This run uses the ASAP7 PDK with modified .lib files. The gates' delay, capacitance and power values were changed, so the results differ from those of the original ASAP7. The other PDK files (.lef, .gds, wire RC) are unchanged.

File: config.mk
export PLATFORM = asap7
export DESIGN_NAME = sa_array_seq
export DESIGN_NICKNAME = d
export VERILOG_FILES = /design/src/rtl/sa_array_seq.sv
export SDC_FILE = /design/constraint.sdc
export NUM_CORES = 1
export LEC_CHECK = 0
export BC_NLDM_LIB_FILES = /design/modified/asap7sc7p5t_AO_RVT_FF_nldm_211120.lib /design/modified/asap7sc7p5t_INVBUF_RVT_FF_nldm_220122.lib /design/modified/asap7sc7p5t_OA_RVT_FF_nldm_211120.lib /design/modified/asap7sc7p5t_SIMPLE_RVT_FF_nldm_211120.lib /design/modified/asap7sc7p5t_SEQ_RVT_FF_nldm_220123.lib
export BUFFER_PORTS_ARGS = -buffer_cell BUFx2_ASAP7_75t_R
export CAP_MARGIN = 40
export CORE_MARGIN = 2
export CORE_UTILIZATION = 45
export CORNER = BC
export CTS_CLUSTER_DIAMETER = 15
export DETAILED_ROUTE_END_ITERATION = 7
export GPL_ROUTABILITY_DRIVEN = 0
export GPL_TIMING_DRIVEN = 1
export PLACE_DENSITY = 0.7
export REMOVE_ABC_BUFFERS = 1
export SYNTH_ARGS = -nofsm -noshare
export SYNTH_HDL_FRONTEND = slang
export SYNTH_SLANG_ARGS = --single-unit
File: constraint.sdc
# times in ps, capacitances in fF
create_clock -name i_clk -period 832 [get_ports i_clk]
set_clock_uncertainty 15 [all_clocks]
set_input_delay 41.6 -clock i_clk [delete_from_list [all_inputs] [get_ports i_clk]]
set_output_delay 41.6 -clock i_clk [all_outputs]
set_load 10 [all_outputs]
File: src/rtl/sa_array_seq.sv
// Tile sequencer for the systolic array: feed K steps, walk the context
// switch across columns, let it settle through the rows, then drain.
module sa_array_seq #(
    parameter int X = 3,
    parameter int Y = 3,
    parameter int PE_LAT = 3,
    parameter int K_W = 16,
    localparam int COL_W = (X > 1) ? $clog2(X) : 1
) (
    input  logic             i_clk,
    input  logic             i_rstn,
    input  logic             i_cmd_valid,
    output logic             o_cmd_ready,
    input  logic [K_W-1:0]   i_cmd_k,
    input  logic             i_cmd_clear,
    input  logic             i_abort,
    output logic             o_feed_req,
    input  logic             i_feed_valid,
    output logic             o_feed_zero,
    output logic             o_pipeline_en,
    output logic [X-1:0]     o_cswitch_arr,
    output logic             o_reg_clear,
    output logic             o_cscan_en,
    output logic             o_out_valid,
    input  logic             i_out_ready,
    output logic [COL_W-1:0] o_out_col,
    output logic             o_busy,
    output logic             o_done
);

    localparam int SETTLE_N = Y - 1 + PE_LAT;
    localparam int ST_LAST = (SETTLE_N > 0) ? SETTLE_N - 1 : 0;
    localparam int PH_MAX = (X > SETTLE_N) ? X : SETTLE_N;
    localparam int PH_W = $clog2(PH_MAX + 1);

    typedef enum logic [2:0] {
        S_IDLE,
        S_FEED,
        S_SWITCH,
        S_SETTLE,
        S_DRAIN
    } state_t;

    state_t           state_q, state_d;
    logic [K_W-1:0]   k_q;
    logic [K_W:0]     step_q;
    logic [PH_W-1:0]  ph_q;
    logic [COL_W-1:0] col_q;
    logic             done_q;

    logic accept, feed_last, sw_last, st_last, beat, beat_last;

    assign accept    = (state_q == S_IDLE) && i_cmd_valid && !i_abort;
    assign feed_last = (state_q == S_FEED) && i_feed_valid
                       && (step_q == {1'b0, k_q});
    assign sw_last   = (ph_q == PH_W'(X - 1));
    assign st_last   = (ph_q == PH_W'(ST_LAST));
    assign beat      = (state_q == S_DRAIN) && i_out_ready;
    assign beat_last = beat && (col_q == COL_W'(X - 1));

    always_comb begin
        state_d = state_q;
        unique case (state_q)
            S_IDLE:   if (accept) state_d = S_FEED;
            S_FEED:   if (feed_last) state_d = S_SWITCH;
            S_SWITCH: begin
                if (sw_last) begin
                    if (SETTLE_N == 0) state_d = S_DRAIN;
                    else state_d = S_SETTLE;
                end
            end
            S_SETTLE: if (st_last) state_d = S_DRAIN;
            S_DRAIN:  if (beat_last) state_d = S_IDLE;
            default:  state_d = S_IDLE;
        endcase
        if (i_abort) state_d = S_IDLE;
    end

    always_ff @(posedge i_clk or negedge i_rstn) begin
        if (!i_rstn) begin
            state_q <= S_IDLE;
        end else begin
            state_q <= state_d;
        end
    end

    // Counters restart whenever the phase changes, including on abort.
    always_ff @(posedge i_clk or negedge i_rstn) begin
        if (!i_rstn) begin
            k_q    <= '0;
            step_q <= '0;
            ph_q   <= '0;
            col_q  <= '0;
            done_q <= 1'b0;
        end else begin
            if (accept) k_q <= i_cmd_k;

            if (state_d != S_FEED) step_q <= '0;
            else if ((state_q == S_FEED) && i_feed_valid)
                step_q <= step_q + 1'b1;

            if (state_d != state_q) ph_q <= '0;
            else if ((state_q == S_SWITCH) || (state_q == S_SETTLE))
                ph_q <= ph_q + 1'b1;

            if (state_d != S_DRAIN) col_q <= '0;
            else if (beat) col_q <= col_q + 1'b1;

            done_q <= beat_last && !i_abort;
        end
    end

    always_comb begin
        o_cswitch_arr = '0;
        if (state_q == S_SWITCH) begin
            for (int i = 0; i < X; i++)
                o_cswitch_arr[i] = (ph_q == PH_W'(i));
        end
    end

    assign o_cmd_ready   = (state_q == S_IDLE) && !i_abort;
    assign o_reg_clear   = accept && i_cmd_clear;
    assign o_feed_req    = (state_q == S_FEED);
    assign o_feed_zero   = (state_q == S_SWITCH) || (state_q == S_SETTLE);
    assign o_pipeline_en = (state_q == S_FEED) ? i_feed_valid : o_feed_zero;
    assign o_out_valid   = (state_q == S_DRAIN);
    assign o_cscan_en    = beat;
    assign o_out_col     = col_q;
    assign o_busy        = (state_q != S_IDLE);
    assign o_done        = done_q;

endmodule

File: asap7_excerpts/config.mk
# Excerpt of asap7/config.mk
# A value set with ?= is a default, which the design's own settings replace.
export DONT_USE_CELLS          = *x1p*_ASAP7* *xp*_ASAP7*
export DONT_USE_CELLS          += SDF* ICG*
export IO_PLACER_H             ?= M4
export IO_PLACER_V             ?= M5
export MIN_ROUTING_LAYER       ?= M2
export MIN_CLK_ROUTING_LAYER   ?= M4
export MAX_ROUTING_LAYER       ?= M7
File: asap7_excerpts/tech.lef
# Excerpt of asap7/lef/asap7_tech_1x_201209.lef
LAYER M1
  TYPE ROUTING ;
  DIRECTION VERTICAL ;
  PITCH 0.036 ;
  WIDTH 0.018 ;
END M1
LAYER M2
  TYPE ROUTING ;
  DIRECTION HORIZONTAL ;
  WIDTH 0.018 ;
  PITCH 0.045 0.036 ;
END M2
LAYER M3
  TYPE ROUTING ;
  DIRECTION VERTICAL ;
  PITCH 0.036 ;
  WIDTH 0.018 ;
END M3
LAYER M4
  TYPE ROUTING ;
  DIRECTION HORIZONTAL ;
  PITCH 0.048 ;
  WIDTH 0.024 ;
END M4
LAYER M5
  TYPE ROUTING ;
  DIRECTION VERTICAL ;
  PITCH 0.048 ;
  WIDTH 0.024 ;
END M5
LAYER M6
  TYPE ROUTING ;
  DIRECTION HORIZONTAL ;
  PITCH 0.064 ;
  WIDTH 0.032 ;
END M6
LAYER M7
  TYPE ROUTING ;
  DIRECTION VERTICAL ;
  PITCH 0.064 ;
  WIDTH 0.032 ;
  TYPE ROUTING ;
  DIRECTION VERTICAL ;
END M7
# Excerpt of asap7/lef/asap7sc7p5t_28_R_1x_220121a.lef
SITE asap7sc7p5t
  CLASS CORE ;
  SIZE 0.054 BY 0.270 ;
END asap7sc7p5t
File: asap7_excerpts/setRC.tcl
# Excerpt of asap7/setRC.tcl
# Resistance in kohm and capacitance in fF, per um of wire. Final timing uses extracted values instead.
set_layer_rc -layer M2 -resistance 4.62311E-02 -capacitance 1.84542E-01
set_layer_rc -layer M3 -resistance 3.63251E-02 -capacitance 1.53955E-01
set_layer_rc -layer M4 -resistance 2.03083E-02 -capacitance 1.89434E-01
set_layer_rc -layer M5 -resistance 1.93005E-02 -capacitance 1.71593E-01
set_layer_rc -layer M6 -resistance 1.18619E-02 -capacitance 1.76146E-01
set_layer_rc -layer M7 -resistance 1.25311E-02 -capacitance 1.47030E-01
set_wire_rc -signal -resistance 3.23151E-02 -capacitance 1.73323E-01
set_wire_rc -clock -resistance 5.13971E-02 -capacitance 1.44549E-01
File: asap7_excerpts/modified/cells.lib
/* Modified .lib (not the original ASAP7 values) */
/* An excerpt, not the whole library; the values are the modified ones that the flow read. It holds,
   for a selection of cell families, the type with the most total area after synthesis. It also
   covers part of the worst setup path after layout. Delay tables are given for some arcs of that
   path, cut to the rows and columns near its slews and loads. The other tables are samples, cut to
   their first index points. Units and nominal conditions, the same in each file, are given once.
   Other cells, attributes and tables are omitted. */
/* /design/modified/asap7sc7p5t_AO_RVT_FF_nldm_211120.lib (modified) */
library (asap7sc7p5t_AO_RVT_FF_nldm_211120) {
  delay_model : table_lookup;
  capacitive_load_unit (1,ff);
  leakage_power_unit : "1pW";
  time_unit : "1ps";
  voltage_unit : "1V";
  nom_voltage : 0.77;
  lu_table_template (delay_template_7x7_x1) {
    variable_1 : input_net_transition;
    variable_2 : total_output_net_capacitance;
  }
  cell (AO21x1_ASAP7_75t_R) {
    area : 0.08748;
    leakage_power () {
      value : 31.9859;
    }
    pin (Y) {
      direction : output;
      function : "(A1 * A2) + (B)";
      max_capacitance : 46.08;
      timing () {
        related_pin : "A1";
        timing_sense : positive_unate;
        timing_type : combinational;
        cell_rise (delay_template_7x7_x1) {
          index_1 ("5, 10");
          index_2 ("0.72, 1.44");
          values ( \
            "17.2277, 20.4058", \
            "18.4544, 21.6377" \
          );
        }
      }
    }
    pin (A1) {
      direction : input;
      capacitance : 0.595208;
    }
    pin (A2) {
      direction : input;
      capacitance : 0.608806;
    }
    pin (B) {
      direction : input;
      capacitance : 0.609084;
    }
  }
}
/* /design/modified/asap7sc7p5t_INVBUF_RVT_FF_nldm_220122.lib (modified) */
library (asap7sc7p5t_INVBUF_RVT_FF_nldm_211120) {
  lu_table_template (delay_template_7x7_x1) {
    variable_1 : input_net_transition;
    variable_2 : total_output_net_capacitance;
  }
  cell (BUFx2_ASAP7_75t_R) {
    area : 0.0729;
    leakage_power () {
      value : 56.5361;
    }
    pin (Y) {
      direction : output;
      function : "A";
      max_capacitance : 92.16;
      timing () {
        related_pin : "A";
        timing_sense : positive_unate;
        timing_type : combinational;
        cell_rise (delay_template_7x7_x1) {
          index_1 ("5, 10, 20");
          index_2 ("1.44, 2.88");
          values ( \
            "12.448, 14.6914", \
            "13.9437, 16.1814", \
            "16.5945, 18.8182" \
          );
        }
      }
    }
    pin (A) {
      direction : input;
      capacitance : 0.652057;
    }
  }
  cell (INVx1_ASAP7_75t_R) {
    area : 0.04374;
    leakage_power () {
      value : 15.3296;
    }
    pin (Y) {
      direction : output;
      function : "!A";
      max_capacitance : 46.08;
      timing () {
        related_pin : "A";
        timing_sense : negative_unate;
        timing_type : combinational;
        cell_rise (delay_template_7x7_x1) {
          index_1 ("5, 10, 20");
          index_2 ("0.72, 1.44");
          values ( \
            "5.86879, 8.10032", \
            "7.5389, 10.0005", \
            "9.90243, 13.1722" \
          );
        }
      }
    }
    pin (A) {
      direction : input;
      capacitance : 0.519624;
    }
  }
}
/* /design/modified/asap7sc7p5t_OA_RVT_FF_nldm_211120.lib (modified) */
library (asap7sc7p5t_OA_RVT_FF_nldm_211120) {
  lu_table_template (delay_template_7x7_x1) {
    variable_1 : input_net_transition;
    variable_2 : total_output_net_capacitance;
  }
  cell (OA21x2_ASAP7_75t_R) {
    area : 0.10206;
    leakage_power () {
      value : 61.5644;
    }
    pin (Y) {
      direction : output;
      function : "(A1 * B) + (A2 * B)";
      max_capacitance : 92.16;
      timing () {
        related_pin : "A1";
        timing_sense : positive_unate;
        timing_type : combinational;
        cell_rise (delay_template_7x7_x1) {
          index_1 ("5, 10");
          index_2 ("1.44, 2.88, 5.76");
          values ( \
            "13.5709, 15.7666, 19.5278", \
            "14.839, 17.0352, 20.7934" \
          );
        }
      }
    }
    pin (A1) {
      direction : input;
      capacitance : 0.655458;
    }
    pin (A2) {
      direction : input;
      capacitance : 0.687399;
    }
    pin (B) {
      direction : input;
      capacitance : 0.6745;
    }
  }
}
/* /design/modified/asap7sc7p5t_SIMPLE_RVT_FF_nldm_211120.lib (modified) */
library (asap7sc7p5t_SIMPLE_RVT_FF_nldm_250407) {
  lu_table_template (delay_template_7x7) {
    variable_1 : input_net_transition;
    variable_2 : total_output_net_capacitance;
  }
  power_lut_template (power_template_7x7) {
    variable_1 : input_transition_time;
    variable_2 : total_output_net_capacitance;
  }
  cell (AND2x4_ASAP7_75t_R) {
    area : 0.1458;
    pin (Y) {
      direction : output;
      function : "(A * B)";
      max_capacitance : 184.32;
      timing () {
        related_pin : "B";
        timing_sense : positive_unate;
        timing_type : combinational;
        cell_rise (delay_template_7x7) {
          index_1 ("5, 10");
          index_2 ("2.88, 5.76");
          values ( \
            "20.0904, 23.6596", \
            "22.174, 25.7377" \
          );
        }
      }
    }
    pin (A) {
      direction : input;
      capacitance : 0.880066;
    }
    pin (B) {
      direction : input;
      capacitance : 0.848094;
    }
  }
  cell (AND3x1_ASAP7_75t_R) {
    area : 0.08748;
    cell_leakage_power : 50.941;
    leakage_power () {
      value : 50.941;
    }
    pin (Y) {
      direction : output;
      function : "(A * B * C)";
      max_capacitance : 46.08;
      internal_power () {
        related_pin : "C";
        rise_power (power_template_7x7) {
          index_1 ("5, 10, 20");
          index_2 ("0.72, 1.44");
          values ( \
            "0.315049, 0.323604", \
            "0.305759, 0.314222", \
            "0.29714, 0.302676" \
          );
        }
      }
    }
    pin (A) {
      direction : input;
      capacitance : 0.509591;
    }
    pin (B) {
      direction : input;
      capacitance : 0.477709;
    }
    pin (C) {
      direction : input;
      capacitance : 0.503425;
    }
  }
  cell (NAND2x1_ASAP7_75t_R) {
    area : 0.08748;
    cell_leakage_power : 59.8787;
    leakage_power () {
      value : 59.8787;
    }
    pin (Y) {
      direction : output;
      function : "(!A) + (!B)";
      max_capacitance : 46.08;
      timing () {
        related_pin : "A";
        timing_sense : negative_unate;
        timing_type : combinational;
        cell_rise (delay_template_7x7) {
          index_1 ("5, 10, 20");
          index_2 ("0.72, 1.44, 2.88");
          values ( \
            "7.44474, 9.36691, 13.1033", \
            "9.01822, 10.9519, 14.7137", \
            "11.8025, 14.1033, 18.0134" \
          );
        }
      }
    }
    pin (A) {
      direction : input;
      capacitance : 0.992662;
    }
    pin (B) {
      direction : input;
      capacitance : 0.994106;
    }
  }
  cell (NOR2x1_ASAP7_75t_R) {
    area : 0.08748;
    cell_leakage_power : 28.8999;
    leakage_power () {
      value : 28.8999;
    }
    pin (Y) {
      direction : output;
      function : "(!A * !B)";
      max_capacitance : 46.08;
      timing () {
        related_pin : "A";
        timing_sense : negative_unate;
        timing_type : combinational;
        cell_rise (delay_template_7x7) {
          index_1 ("5, 10, 20");
          index_2 ("0.72, 1.44, 2.88");
          values ( \
            "6.86443, 8.7756, 12.5136", \
            "8.09743, 10.0696, 13.8263", \
            "9.68593, 12.0373, 16.2116" \
          );
        }
      }
    }
    pin (A) {
      direction : input;
      capacitance : 0.91513;
    }
    pin (B) {
      direction : input;
      capacitance : 0.92752;
    }
  }
  cell (OR3x1_ASAP7_75t_R) {
    area : 0.08748;
    cell_leakage_power : 57.5173;
    leakage_power () {
      value : 57.5173;
    }
    pin (Y) {
      direction : output;
      function : "(A) + (B) + (C)";
      max_capacitance : 46.08;
    }
    pin (A) {
      direction : input;
      capacitance : 0.516419;
    }
    pin (B) {
      direction : input;
      capacitance : 0.484418;
    }
    pin (C) {
      direction : input;
      capacitance : 0.510552;
    }
  }
  cell (OR5x1_ASAP7_75t_R) {
    area : 0.11664;
    pin (Y) {
      direction : output;
      function : "(A) + (B) + (C) + (D) + (E)";
      max_capacitance : 46.08;
      timing () {
        related_pin : "E";
        timing_sense : positive_unate;
        timing_type : combinational;
        cell_fall (delay_template_7x7) {
          index_1 ("10, 20, 40, 80");
          index_2 ("2.88, 5.76, 11.52");
          values ( \
            "55.3161, 66.8686, 86.9048", \
            "57.2877, 68.8229, 88.86", \
            "60.5487, 72.1269, 92.1747", \
            "64.9886, 76.7316, 97.024" \
          );
        }
      }
    }
    pin (A) {
      direction : input;
      capacitance : 0.448199;
    }
    pin (B) {
      direction : input;
      capacitance : 0.412758;
    }
    pin (C) {
      direction : input;
      capacitance : 0.411174;
    }
    pin (D) {
      direction : input;
      capacitance : 0.411495;
    }
    pin (E) {
      direction : input;
      capacitance : 0.443703;
    }
  }
  cell (TIEHIx1_ASAP7_75t_R) {
    area : 0.04374;
    cell_leakage_power : 0.423775;
    leakage_power () {
      value : 0.423775;
    }
    pin (H) {
      direction : output;
      function : "1";
    }
  }
  cell (XOR2x2_ASAP7_75t_R) {
    area : 0.16038;
    cell_leakage_power : 118.29;
    leakage_power () {
      value : 118.29;
    }
    pin (Y) {
      direction : output;
      function : "(A * !B) + (!A * B)";
      max_capacitance : 92.16;
      timing () {
        related_pin : "B";
        timing_sense : non_unate;
        timing_type : combinational;
        cell_rise (delay_template_7x7) {
          index_1 ("10, 20");
          index_2 ("1.44, 2.88");
          values ( \
            "28.947, 31.9403", \
            "32.3216, 35.3123" \
          );
        }
      }
      internal_power () {
        related_pin : "B";
        rise_power (power_template_7x7) {
          index_1 ("5, 10");
          index_2 ("1.44, 2.88, 5.76");
          values ( \
            "1.43084, 1.44579, 1.47044", \
            "1.41729, 1.43526, 1.45477" \
          );
        }
      }
    }
    pin (A) {
      direction : input;
      capacitance : 0.776744;
    }
    pin (B) {
      direction : input;
      capacitance : 0.843757;
    }
  }
}
/* /design/modified/asap7sc7p5t_SEQ_RVT_FF_nldm_220123.lib (modified) */
library (asap7sc7p5t_SEQ_RVT_FF_nldm_220123) {
  lu_table_template (delay_template_7x7) {
    variable_1 : input_net_transition;
    variable_2 : total_output_net_capacitance;
  }
  power_lut_template (passive_power_template_7x1) {
    variable_1 : input_transition_time;
  }
  cell (DFFASRHQNx1_ASAP7_75t_R) {
    area : 0.37908;
    leakage_power () {
      value : 135.376;
    }
    pin (QN) {
      direction : output;
      function : "IQN";
      max_capacitance : 46.08;
      timing () {
        related_pin : "CLK";
        timing_sense : non_unate;
        timing_type : rising_edge;
        cell_fall (delay_template_7x7) {
          index_1 ("10, 20, 40");
          index_2 ("1.44, 2.88, 5.76, 11.52");
          values ( \
            "39.0394, 44.9139, 53.8702, 68.3179", \
            "41.6397, 47.5222, 56.4789, 70.9241", \
            "45.4963, 51.3701, 60.3341, 74.7882" \
          );
        }
      }
    }
    pin (CLK) {
      direction : input;
      capacitance : 0.452837;
      internal_power () {
        when : "(!D * !RESETN * !SETN * !QN)";
        rise_power (passive_power_template_7x1) {
          index_1 ("5, 10, 20");
          values ( \
            "0.384675, 0.379109, 0.373718" \
          );
        }
      }
    }
    pin (D) {
      direction : input;
      capacitance : 0.561086;
    }
    pin (RESETN) {
      direction : input;
      capacitance : 0.722618;
    }
    pin (SETN) {
      direction : input;
      capacitance : 1.04801;
    }
    ff (IQN,IQNN) {
      clear : "!SETN";
      clocked_on : "CLK";
      next_state : "!D";
      preset : "!RESETN";
    }
  }
}
The following results are with the modified .lib, not the original.
After elaboration in Yosys (flattened, before gate mapping)
Index checks and enable logic that the tools add are counted.
- bits in registers: 42
- bits of input ports: 23
- output and inout port bits: 14
- logic and storage cells: 53
- add/subtract/negate cells: 3
- equality and inequality tests: 12
- multiplexer cells: 15
- reductions and logical operators: 17
- operator list (kind ; number):
    $mux 17 ; 2
    $mux 3 ; 9
    $add 17x1->17 const B ; 1
    $eq 17x16->1 ; 1
    $pmux 3 s5 ; 1
    $eq 3x2->1 const B ; 3
    $logic_and 1x1->1 ; 9
    $eq 3x1->1 const B ; 2
    $eq 3x3->1 const B ; 2
    $logic_not 3->1 ; 2
    $reduce_bool 2->1 ; 3
    $mux 2 ; 2
    $add 3x1->3 const B ; 1
    $ne 3x1->1 const B ; 1
    $ne 3x3->1 ; 1
    $ne 3x3->1 const B ; 1
    $reduce_bool 3->1 ; 1
    $add 2x1->2 const B ; 1
    $eq 2x2->1 const B ; 1
    $logic_not 1->1 ; 1
    $logic_or 1x1->1 ; 1
    $mux 1 ; 1

Logic depth before layout (Yosys ltp)
- depth after elaboration: 8
- depth in mapped cells: 8
- gate-level depth less buffers: 7

Worst setup path before layout
Ideal clock, no wire load.
- path type: flip-flop to flip-flop
- start: reg step_q[0]
- end: reg step_q[16]
- library setup time: 13.7 ps
- arrival time: 334.3 ps
- required time: 803.3 ps
- slack: 469.0 ps
- cell stages (with the launch flop): 9
- path buffers: 1
- clock period less this slack: 363.0 ps
- path through: DFFASRHQNx1 > OR2x2 > OR5x1 > OR5x1 > BUFx3 > OR5x1 > OR3x1 > XOR2x2 > AND2x4
- longest elaborated chain between the ends: 7
- elaborated cells between the ends (all ways): 10
- those cells by class: add/sub: 1; eq/ne: 2; mux: 5; reduce/logical: 2
- RTL lines (element ; RTL line ; source):
    start, declared ; 46 ; logic [K_W:0] step_q;
    start signal, assigned ; 100 ; step_q <= step_q + 1'b1;
    $eq 17x16->1 ; 55 ; && (step_q == {1'b0, k_q});
    $logic_and 1x1->1 ; 55 ;
    $mux 3 ; 65 ; S_FEED: if (feed_last) state_d = S_SWITCH;
    $pmux 3 s5 ; 63 ; unique case (state_q)
    $mux 3 ; 76 ; if (i_abort) state_d = S_IDLE;
    $ne 3x1->1 ; 98 ; if (state_d != S_FEED) step_q <= '0;
    $mux 17 / $reduce_bool 2->1 (equally long branches) ; -- ;
Several ways; a longest one is shown, not always the timed one. The select of a mux whose other input is x is not followed.
A chain may end at the register's enable or synchronous reset.

Worst setup path after layout
Same ends and word-level chain as after synthesis.

Cells and area after synthesis, for the excerpt's cell types
- cells by type (cell ; number ; area of all instances (sq um)):
    DFFASRHQNx1 ; 42 ; 15.921
    XOR2x2 ; 15 ; 2.406
    AND3x1 ; 19 ; 1.662
    AO21x1 ; 15 ; 1.312
    NAND2x1 ; 13 ; 1.137
    INVx1 ; 24 ; 1.050
    NOR2x1 ; 10 ; 0.875
    OR3x1 ; 10 ; 0.875
    OA21x2 ; 8 ; 0.816
    OR5x1 ; 5 ; 0.583
    BUFx2 ; 6 ; 0.437
    AND2x4 ; 1 ; 0.146
    TIEHIx1 ; 1 ; 0.044
    types not in the excerpt (17) ; 63 ; 7.144
    total ; 232 ; 34.409

Worst setup path after layout, arc by arc
Loads are pin plus wire capacitance. Wire resistance can move a delay away from a plain table lookup.
- path type: flip-flop to flip-flop
- clock arrival at the launching flip-flop: 39.0 ps
- arc by arc (cell ; timing arc ; edge in and out ; wire delay to the input (ps) ; input slew (ps) ; fanout ; output load (fF) ; arc delay (ps)):
    DFFASRHQNx1 ; CLK->QN ; rise->fall ; 0.0 ; 26.3 ; 4 ; 3.03 ; 49.1
    OR2x2 ; A->Y ; fall->fall ; 0.1 ; 26.1 ; 3 ; 2.64 ; 31.4
    OR5x1 ; E->Y ; fall->fall ; 0.3 ; 15.5 ; 5 ; 4.05 ; 60.8
    OR5x1 ; D->Y ; fall->fall ; 0.5 ; 41.3 ; 5 ; 4.65 ; 67.8
    OR5x1 ; E->Y ; fall->fall ; 0.6 ; 45.4 ; 4 ; 3.18 ; 62.3
    OR3x1 ; C->Y ; fall->fall ; 0.2 ; 33.8 ; 2 ; 1.44 ; 36.3
    XOR2x2 ; B->Y ; fall->rise ; 0.1 ; 17.3 ; 1 ; 0.90 ; 30.3
    AND2x4 ; B->Y ; rise->rise ; 0.1 ; 8.4 ; 1 ; 0.64 ; 18.7
- arrival time: 397.6 ps
- required time: 844.9 ps
- slack: 447.3 ps

The following results are with the modified .lib, not the original.
==> results by group <==
Power
  – Clk pwr share: 24.7%
  – Int Pwr: between 80 and 90 uW
  – Sequential share of power: between 50% and 60%
  – Pwr/cell area: approximately 3200 nW/um^2
  – Comb pwr share: about a quarter
  – Leakage: 13.4 nW
  – Net Sw Frac: 33.6%
  – Switching Power: 44.4 uW
  – VDD IR-drop max: between 0.0008 and 0.0009 V

Global routing
  – GRT Total Usage: slightly below 5%
  – Vias in the first global route: ~2,200
  – Global-route wire length before repair: between 1000 and 1500 um
  – GRT overflow: 0
  – Largest net degree at the start of global routing: 43

CTS
  – Maximum clock path buffer count: 2
  – CTS tree: done
  – CTS HTree Levels: 2
  – CTS sink count: 42
  – Post_cts resized: 0
  – Clock transition at the registers of the reported paths: roughly 26 ps
  – CTS buffer count: 5
  – Root Buffer: BUFx2
  – Post-CTS setup buffers: 0
  – Skew-Pair Late Insertion Delay: between 30 and 40 ps

Yosys
  – Mapped Area: ~34 sq um
  – Synth Register Bits: 42
  – Yosys cell types: 30
  – Post-Syn Instances: around 230
  – YS warnings: 1
  – Sequential-to-total area share from yosys stat: 46.3%
  – Synth Area per Inst: 0.148 sq um

Setup path
  – Capture point of the critical path: step_q[16]
  – CP Depth: 7
  – Worst R2R End: step_q[16]
  – CP startpoint: step_q[0]
  – Worst EP arrival: ~400 ps
  – Buf+Inv Stages, Crit Path: 0
  – CP required: around 840 ps
  – Crit-path max FO: 5
  – Most frequent CP cell: OR5x1
  – Reg2reg start: step_q[0]
  – Largest stage delay, worst path: about 68 ps
  – Worst setup SP type: flop
  – Slowest stage cell, crit path: OR5x1
  – CP top delay family: simple AND/OR/NAND/NOR gates
  – Critical Path End Type: flop
  – Reg2reg path depth: 7
  – Reg-to-reg setup timing slack: 447 ps
  – Worst setup path category: reg2reg
  – CP cell instances: OR2x2 -> OR5x1 -> OR5x1 -> OR5x1 -> OR3x1 -> XOR2x2 -> AND2x4

Floorplan
  – I/O Pins: 37
  – Horiz. Die Dim: between 10 and 15 um
  – Die height: between 10 and 15 um
  – Initial Utilization: roughly 48%
  – Die ar.: roughly 160 sq um
  – Cell Rows: 31
  – Core Box Area: around 72 sq um

STA
  – Fin Setup TNS: 0 ps
  – Max Transition Viols Final: 0
  – Worst-Margin Slew: between 100 and 150 ps
  – Crit path setup slack, layout: ~450 ps
  – Fin crit period: just under 400 ps
  – Fin crit share: 46.2%
  – Slew Limit Headroom: slightly above 60%
  – Setup Viol. Count Final: 0
  – Count of final hold-check violations: 0
  – Unrepaired setup endpoints after global routing: no
  – Fmax: roughly 2.6 GHz

Final layout
  – Commonest non-fill, non-tap cell in the layout: BUFx2
  – Share of cells above drive strength 1: between 30 and 40%
  – Diode count: 0
  – Most frequent cells in the layout: BUFx2 (46), DFFASRHQNx1 (42), TIEHIx1 (42)
  – NumNets Final: 337
  – Filler Cell Count: 413
  – Area grow syn2layout: 19.4%

Run status
  – Status: complete, no violations

Drt
  – Initial DRC Count: 40
  – Routed WL per cell: about 1.7 um
  – Wire length on M2: between 200 and 300 um
  – M3 WL: approximately 300 um
  – Total routed wirelength: 652 um
  – DRC violations left: 0
  – Routed Antenna Nets: 0
  – DR top layer: M5
  – Routed wl M4: about 50 um
  – DRT Pass-1 Iters: 3
  – Vias per cell: ~6.4
  – Routed vias: 2,414

Placement
  – Final HPWL DP: 496 um
  – IO buf count: 36
  – Pre-CTS setup slack: 452 ps

Hold path
  – Hold Path Class: in2reg

Job
  – Max-cap violations: 0
[synth_stat cells]
library cell,count,area [sq um]
TIEHIx1,1,0.0437
BUFx3,1,0.0875
OAI22x1,3,0.437
INVx1,24,1.05
XOR2x2,15,2.41
NOR2x1,10,0.875
AO33x2,1,0.146
NAND2x1,13,1.14
OR2x2,4,0.350
AO222x2,1,0.175
OA22x2,1,0.146
AOI21x1,1,0.117
AND2x4,1,0.146
AND4x1,4,0.408
BUFx2,6,0.437
OR5x1,5,0.583
XNOR2x2,6,0.962
AO221x1,2,0.292
AO22x1,2,0.262
AO21x1,15,1.31
AND2x2,17,1.49
OR3x1,10,0.875
OA211x2,2,0.233
NAND3x1,1,0.160
AND3x1,19,1.66
OA21x2,8,0.816
OR4x1,7,0.714
OAI21x1,7,0.816
DFFASRHQNx1,42,15.9
AND5x1,3,0.350
[worst reg2reg max path: stages (launching register included)]
cell,delay (ps)
DFFASRHQNx1,49
OR2x2,32
OR5x1,61
OR5x1,68
OR5x1,63
OR3x1,36
XOR2x2,30
AND2x4,19
[registers in the layout, indices dropped and copies added, names as in the netlist]
signal and count:
step_q 17, k_q 16, ph_q 3, state_q 3, o_out_col 2, o_done 1
[power by group through the flow]
stage / Sequential (mW) / Combinational, mW / Clock [mW]
finish: 0.0685 / 0.0309 / 0.0326
global route: 0.0689 / 0.0325 / 0.0354
CTS: 0.0685 / 0.0308 / 0.0332
detailed placement: 0.0704 / 0.0304 / 0
global placement: 0.0704 / 0.0301 / 0
floorplan: 0.0698 / 0.0241 / 0
[worst min-delay path by stage]
stage | from | endpoint | slack (ps) | cells after the start
finish | i_cmd_k[0] | k_q[0] | 3 | 2
floorplan | i_rstn | k_q[0] | 11 | 0
global placement | k_q[9] | k_q[9] | 30 | 2
detailed placement | k_q[9] | k_q[9] | 30 | 2
global route | i_cmd_k[0] | k_q[0] | 0.1 | 2
CTS | i_cmd_k[0] | k_q[0] | 1 | 2
[cell type report]
class | instances | area (sq um) | share of cell area, %
Multi-Input combinational cell | 158 | 16.9 | 41.1
Sequential cell | 42 | 15.9 | 38.8
Timing Repair Buffer | 41 | 2.99 | 7.28
Tie cell | 42 | 1.84 | 4.47
Tap cell | 62 | 1.81 | 4.40
Inverter | 24 | 1.05 | 2.56
Clock buffer | 5 | 0.365 | 0.887
Clock inverter | 3 | 0.233 | 0.568
[metal layers]
metal	vias up	global-route usage, %
M1	922	-
M2	1351	11.0
M3	114	9.34
M4	27	1.74
M5	0	1.78
M6	0	0
M7	-	0
[through the flow]
step	instance area (sq um)	cells	hold WS [ps]	utilization, %	power (mW)
after CTS	40.9	375	1.42	56.6	0.132
after global placement	40.1	364	30.0	55.5	0.101
after global routing	41.1	377	0.0997	56.8	0.137
after detailed placement	40.1	364	30.2	55.5	0.101
after floorplan	35.7	266	10.9	-	0.0939
final	41.1	377	2.68	56.8	0.132
[cell families after synthesis]
logic type / after synthesis / synth area share, %
compound gates: 43 / 13.8
flops: 42 / 46.3
other cells: 1 / 0.127
buf+inv: 31 / 4.58
xor+xnor: 21 / 9.79
simple gates: 94 / 25.4
[repair_timing]
| item | 4_1_cts | 5_1_grt |
|---|---|---|
| hold buffers | 3 | 2 |
| hold endpoints to repair | 3 | 2 |
| setup endpoints to repair | 0 | 0 |
Note: power is estimated with default switching activity, not from simulation.
